==> src/rtl/lifo_arb_pkg.sv <==
// Shared definitions for the lifo_arbiter slice: operation encodings, lock FSM states
// and a small wrap-around index helper.
package lifo_arb_pkg;

    localparam logic OP_PUSH = 1'b0;
    localparam logic OP_POP  = 1'b1;

    typedef enum logic {ST_IDLE, ST_LOCKED} arb_state_t;

    // Next index after idx in a ring of n entries.
    function automatic int wrap_inc(input int idx, input int n);
        return (idx >= n - 1) ? 0 : idx + 1;
    endfunction

endpackage

==> src/rtl/rr_arbiter.sv <==
// Combinational round-robin picker: first eligible index at or after prio, wrapping at N.
// Produces a one-hot grant, the winner index and a valid flag.
module rr_arbiter #(
    parameter int N  = 4,
    parameter int IW = (N > 1) ? $clog2(N) : 1
) (
    input  logic [N-1:0]  elig,
    input  logic [IW-1:0] prio,
    output logic [N-1:0]  gnt,
    output logic [IW-1:0] idx,
    output logic          valid
);

    function automatic logic [IW-1:0] offset_idx(input logic [IW-1:0] base, input int off);
        int sum;
        sum = int'(base) + off;
        if (sum >= N) begin
            sum = sum - N;
        end
        return IW'(sum);
    endfunction

    logic [IW-1:0] cand;

    always_comb begin
        cand  = '0;
        idx   = '0;
        valid = 1'b0;
        for (int i = 0; i < N; i++) begin
            cand = offset_idx(prio, i);
            if (!valid && elig[cand]) begin
                valid = 1'b1;
                idx   = cand;
            end
        end
        gnt      = '0;
        gnt[idx] = valid;
    end

endmodule

==> src/rtl/lifo_arbiter.sv <==
// lifo_arbiter: shares one lifo among NREQ push/pop requesters with round-robin grants and
// a tagged pop-response pipeline. Define LIFO_ARB_LOCK_EN to add lock_i and the lock FSM.
module lifo_arbiter
    import lifo_arb_pkg::*;
#(
    parameter int DWIDTH     = 16,
    parameter int NREQ       = 4,
    parameter int IDW        = $clog2(NREQ),
    parameter int RD_LATENCY = 1,
    parameter int MAX_LOCK   = 8
) (
    input  logic                   clk_i,
    input  logic                   arst_i,
    input  logic [NREQ-1:0]        req_i,
    input  logic [NREQ-1:0]        op_i,
    input  logic [NREQ*DWIDTH-1:0] wdata_i,
`ifdef LIFO_ARB_LOCK_EN
    input  logic [NREQ-1:0]        lock_i,
`endif
    output logic [NREQ-1:0]        gnt_o,
    output logic                   rvalid_o,
    output logic [IDW-1:0]         rid_o,
    output logic [DWIDTH-1:0]      rdata_o,
    output logic                   lifo_wrreq_o,
    output logic [DWIDTH-1:0]      lifo_data_o,
    output logic                   lifo_rdreq_o,
    input  logic [DWIDTH-1:0]      lifo_q_i,
    input  logic                   lifo_empty_i,
    input  logic                   lifo_full_i
);

    if (NREQ < 2 || RD_LATENCY < 1 || MAX_LOCK < 1) begin : g_bad_params
        $error("lifo_arbiter: unsupported parameter set");
    end

    logic [NREQ-1:0] elig_raw;
    logic [NREQ-1:0] elig;
    logic [NREQ-1:0] win_gnt;
    logic [IDW-1:0]  win_idx;
    logic            win_valid;
    logic            grant;
    logic            win_pop;
    logic [IDW-1:0]  prio_reg;
    logic [IDW-1:0]  prio_next;

    // A request waits (is simply not eligible) while the stack cannot serve its operation.
    for (genvar gi = 0; gi < NREQ; gi++) begin : g_elig
        assign elig_raw[gi] = req_i[gi] &&
                              ((op_i[gi] == OP_POP) ? !lifo_empty_i : !lifo_full_i);
    end

`ifdef LIFO_ARB_LOCK_EN
    localparam int LCW = $clog2(MAX_LOCK + 1);

    arb_state_t     state_reg, state_next;
    logic [IDW-1:0] owner_reg, owner_next;
    logic [LCW-1:0] lock_cnt_reg, lock_cnt_next;
    logic           lock_release;

    assign elig = (state_reg == ST_LOCKED) ? (elig_raw & (NREQ'(1) << owner_reg)) : elig_raw;

    always_ff @(posedge clk_i or posedge arst_i) begin
        if (arst_i) begin
            state_reg    <= ST_IDLE;
            owner_reg    <= '0;
            lock_cnt_reg <= '0;
        end else begin
            state_reg    <= state_next;
            owner_reg    <= owner_next;
            lock_cnt_reg <= lock_cnt_next;
        end
    end

    always_comb begin
        state_next    = state_reg;
        owner_next    = owner_reg;
        lock_cnt_next = lock_cnt_reg;
        lock_release  = 1'b0;
        unique case (state_reg)
            ST_IDLE: begin
                // A one-grant limit means the lock would end on the grant that takes it.
                if (grant && lock_i[win_idx] && (MAX_LOCK > 1)) begin
                    state_next    = ST_LOCKED;
                    owner_next    = win_idx;
                    lock_cnt_next = LCW'(1);
                end
            end
            ST_LOCKED: begin
                if (grant) begin
                    lock_cnt_next = lock_cnt_reg + 1'b1;
                    lock_release  = !lock_i[owner_reg] ||
                                    (lock_cnt_reg >= LCW'(MAX_LOCK - 1));
                end else begin
                    lock_release  = !req_i[owner_reg];
                end
                if (lock_release) begin
                    state_next    = ST_IDLE;
                    lock_cnt_next = '0;
                end
            end
            default: state_next = ST_IDLE;
        endcase
    end
`else
    assign elig = elig_raw;
`endif

    rr_arbiter #(
        .N  (NREQ),
        .IW (IDW)
    ) u_rr_arbiter (
        .elig  (elig),
        .prio  (prio_reg),
        .gnt   (win_gnt),
        .idx   (win_idx),
        .valid (win_valid)
    );

    // Outputs are forced quiet while reset is held, even though they are combinational.
    assign grant        = win_valid && !arst_i;
    assign win_pop      = (op_i[win_idx] == OP_POP);
    assign gnt_o        = grant ? win_gnt : '0;
    assign lifo_wrreq_o = grant && !win_pop;
    assign lifo_rdreq_o = grant && win_pop;
    assign lifo_data_o  = wdata_i[win_idx*DWIDTH +: DWIDTH];

    always_comb begin
        prio_next = prio_reg;
        if (grant) begin
            prio_next = IDW'(wrap_inc(int'(win_idx), NREQ));
        end
`ifdef LIFO_ARB_LOCK_EN
        else if (lock_release) begin
            prio_next = IDW'(wrap_inc(int'(owner_reg), NREQ));
        end
`endif
    end

    always_ff @(posedge clk_i or posedge arst_i) begin
        if (arst_i) begin
            prio_reg <= '0;
        end else begin
            prio_reg <= prio_next;
        end
    end

    // Response tag pipeline aligned with the lifo read latency; reset drops in-flight pops.
    logic [RD_LATENCY-1:0] vld_reg;
    logic [IDW-1:0]        rid_reg [RD_LATENCY];

    always_ff @(posedge clk_i or posedge arst_i) begin
        if (arst_i) begin
            vld_reg <= '0;
            for (int i = 0; i < RD_LATENCY; i++) begin
                rid_reg[i] <= '0;
            end
        end else begin
            for (int i = RD_LATENCY - 1; i > 0; i--) begin
                vld_reg[i] <= vld_reg[i-1];
                rid_reg[i] <= rid_reg[i-1];
            end
            vld_reg[0] <= lifo_rdreq_o;
            rid_reg[0] <= win_idx;
        end
    end

    assign rvalid_o = vld_reg[RD_LATENCY-1];
    assign rid_o    = rid_reg[RD_LATENCY-1];
    assign rdata_o  = lifo_q_i;

endmodule

==> config.mk <==
export PLATFORM = asap7
export DESIGN_NAME = lifo_arbiter
export DESIGN_NICKNAME = d
export VERILOG_FILES = /design/src/rtl/lifo_arb_pkg.sv /design/src/rtl/rr_arbiter.sv /design/src/rtl/lifo_arbiter.sv
export SDC_FILE = /design/constraint.sdc
export NUM_CORES = 1
export LEC_CHECK = 0
export ABC_CLOCK_PERIOD_IN_PS = 580
export BUFFER_PORTS_ARGS = -buffer_cell BUFx4_ASAP7_75t_R
export CAP_MARGIN = 20
export CORE_MARGIN = 1
export CORE_UTILIZATION = 42
export CORNER = WC
export DETAILED_ROUTE_END_ITERATION = 8
export GPL_TIMING_DRIVEN = 0
export PLACE_DENSITY = 0.83
export SYNTH_ARGS = -nofsm -noshare
export SYNTH_HDL_FRONTEND = slang
export SYNTH_SLANG_ARGS = --single-unit
==> constraint.sdc <==
# times in ps, capacitances in fF
create_clock -name clk_i -period 580 [get_ports clk_i]
set_clock_uncertainty 15 [all_clocks]
set_input_delay 87 -clock clk_i [delete_from_list [all_inputs] [get_ports clk_i]]
set_output_delay 87 -clock clk_i [all_outputs]
set_load 5 [all_outputs]
==> flow_metrics.tcl <==
set metrics [dict create \
    cts.clk_slew.worst_paths_ps 19 \
    clock_tree_from_tritoncts "done" \
    netlist_top_cells_area "OA211x2_ASAP7_75t_R 21%, AO211x2_ASAP7_75t_R 19%, BUFx2_ASAP7_75t_R 8.9%" \
    global_route.usage.total 0.09538 \
    final_max_slew_viol_count 0 \
    chip_height_um 9.102 \
    layout_setup_ws_ps -32.27 \
    p_leak_nw 528.0 \
    cts-htree-levels 1 \
    failed_checks "negative setup slack" \
    power-per-cell-area_nw_per_um2 4207 \
    rsz0062_at_grt "true" \
    antenna_left 0 \
    core_region_area_um2 49.66 \
    hold_buffers 0 \
    place_congestion 0.5271 \
    grt_first_pass_wirelength_um 1008 \
    area_growth_pct 79.83 \
    achievable-frequency_mhz 1633 \
    m3_length_um 281 \
    ys_top_cells_by_count "38 x OA211x2_ASAP7_75t_R, 26 x BUFx2_ASAP7_75t_R, 21 x AO21x1_ASAP7_75t_R" \
    count_of_vias_placed_by_the_detailed_router 2386 \
    synthesis.instances 177 \
    max-slew-margin-rel 0.6618 \
    synth.cell_area_um2 21.19 \
    synthSimpleGateAreaFrac 0.08328 \
    crit_type "flip-flop to primary output" \
    status "finished with violations" \
    route.m4.wl_um 117 \
    routed_length_on_m2_um 197 \
    drt_iter0_drc 38 \
    row_count 26 \
    postSynthRegisterBits 5 \
    detail_route.wl_per_cell_um 1.870 \
    clock-root-buffer "BUFx2_ASAP7_75t_R" \
    report.final.hold_viol_count 0 \
    numCtsBuffers 3 \
    max_cap_violations 0 \
    fraction_of_layout_cells_with_a_size_suffix_above_1 0.8291 \
    totalPowerFinal_mw 0.1603 \
    filler_cell_count 286 \
    ir_drop_mv 0.8830 \
    synth_seq_area_share 0.08947 \
    fp.dieW_um 9.102 \
    cts.path.max_buffers 2 \
    synth_xor_area_frac 0.007571 \
    primary_ff_master_synth "DFFASRHQNx1_ASAP7_75t_R" \
    clkLatencyLatePin_ps 52 \
    yosysTopAreaCell "OA211x2_ASAP7_75t_R" \
    worst-endpoint-arrival_ps 510 \
    compound_gate_fraction_of_synth_area 0.6345 \
    dp_hpwl_um 564.9 \
    syn-mean-instance-area_um2 0.1197 \
    worst_slew_pin_slew_ps 108.2 \
    port_buffers 116 \
    yosysMostFrequentCell "OA211x2_ASAP7_75t_R" \
    ios 133 \
    wirelength_um 688 \
    grt_residual_overflow 0 \
    antenna_cells 0 \
    avgViaCountPerCell 6.484 \
    yosysUniqueCellTypes 27 \
    effective_utilization_at_floorplan 0.4266 \
    synth_warnings 1 \
    timing.final.crit_share 1.056 \
    worst_setup_path_end_kind "primary output" \
    worst_path_required_ps 478 \
    drc_errors 0 \
    yosys.area.top_type_share 0.2092 \
    grt_start_max_net_pins 12 \
    synth-async-reset-ratio 1.000 \
    cts.sinks 5 \
    worst_hold_path_type "input port to async pin" \
    post_synthesis_adder_cell_area_fraction 0 \
    dominant_combinational_cell_family_by_area_after_synthesis "compound AO/OA/AOI/OAI gates" \
    startpoint_type "flip-flop" \
    first_pass_iteration_count_of_the_detailed_router 4 \
    detailed_place.area_um2 34.72 \
    finalSetupViolCount 22 \
    design.die.area_um2 82.85 \
    number_of_global_route_vias_before_repair 2395 \
    timing.final.crit_period_ps 612.3 \
    critical_path_peak_fanout 7 \
    design_area_um2 38.10 \
    final_nets 409 \
]
cell type report:
class | instances | area (um2) | share of cell area
tie | 5 | 0.2187 | 0.005741
inverter | 12 | 0.6415 | 0.01684
timing repair buffer | 133 | 14.52 | 0.3812
clock buffer | 4 | 0.2916 | 0.007654
buffer | 32 | 3.353 | 0.08802
multi-input combinational | 125 | 15.66 | 0.4110
sequential | 5 | 1.895 | 0.04975
tap | 52 | 1.516 | 0.03980
layout by cell type, fill, tap and decap left out, drive strengths merged, types with 3 or more instances in the layout:
cell type,count
AND2,6
AO21,21
AO211,17
BUF,169
DFFASRHQN,5
INV,12
NAND2,5
OA21,18
OA211,38
OAI21,3
OR2,4
TIEHI,5
metrics by stage:
step                      std cells  hold slack (ps)  TNS (ps)  utilization  setup WS (ps)
after floorplan                 181            65.90         0            -          44.85
after global placement          349            84.52    -347.8       0.6991         -27.62
after detailed placement        349            88.07    -377.3       0.6991         -30.23
after CTS                       363            49.07    -426.0       0.7528         -24.45
after global routing            368            50.50    -800.6       0.7672         -44.46
final                           368            49.20    -545.5       0.7672         -32.27
layer usage:
layer / GRT usage / part of all wire
M2: 0.1843 / 0.29
M3: 0.1718 / 0.41
M4: 0.05344 / 0.17
M5: 0.06176 / 0.14
M6: 0 / 0
M7: 0 / 0
report_power, final:
part | switching (mW) | internal, mW
registers | 0.00106 | 0.00944
clock network | 0.00326 | 0.00537
logic | 0.0624 | 0.0783
total | 0.0667 | 0.0931
worst max-delay path, cell delays in order (launching register included):
cell and delay, ps:
DFFASRHQNx1_ASAP7_75t_R 103, AND3x1_ASAP7_75t_R 40, BUFx3_ASAP7_75t_R 29, INVx2_ASAP7_75t_R 9, OA222x2_ASAP7_75t_R 67, OAI21x1_ASAP7_75t_R 36, BUFx6f_ASAP7_75t_R 41, BUFx6f_ASAP7_75t_R 29
AO21x1_ASAP7_75t_R 32, OA21x2_ASAP7_75t_R 39, BUFx6f_ASAP7_75t_R 31
cells by family (layout without fill, tap and decap cells):
group,after synthesis,after routing
AOI/OAI and AO/OA,104,104
buffers and inverters,46,181
and+or+nand+nor,20,20
DFF,5,5
other,1,5
xor gates and xnor gates,1,1
timing repair:
item,CTS,global route
cloned,1,2
hold endpoints to repair,0,0
setup endpoints to repair,22,22
gates resized for setup,66,13
pin swaps,8,8
setup buffers,10,4
path summary, 6_finish.rpt:
check	from	to	slack, ps	cells after the start
max in group asynchronous	arst_i	prio_reg[1]	475	2
min	arst_i	rid_o[1]	49	2
max	prio_reg[1]	lifo_data_o[1]	-32	10
min in group clk_i	prio_reg[0]	prio_reg[0]	107	2
min reg2reg	prio_reg[0]	prio_reg[0]	107	2
max reg2reg	prio_reg[1]	rvalid_o	87	9
(Power assumes the default switching activity.)
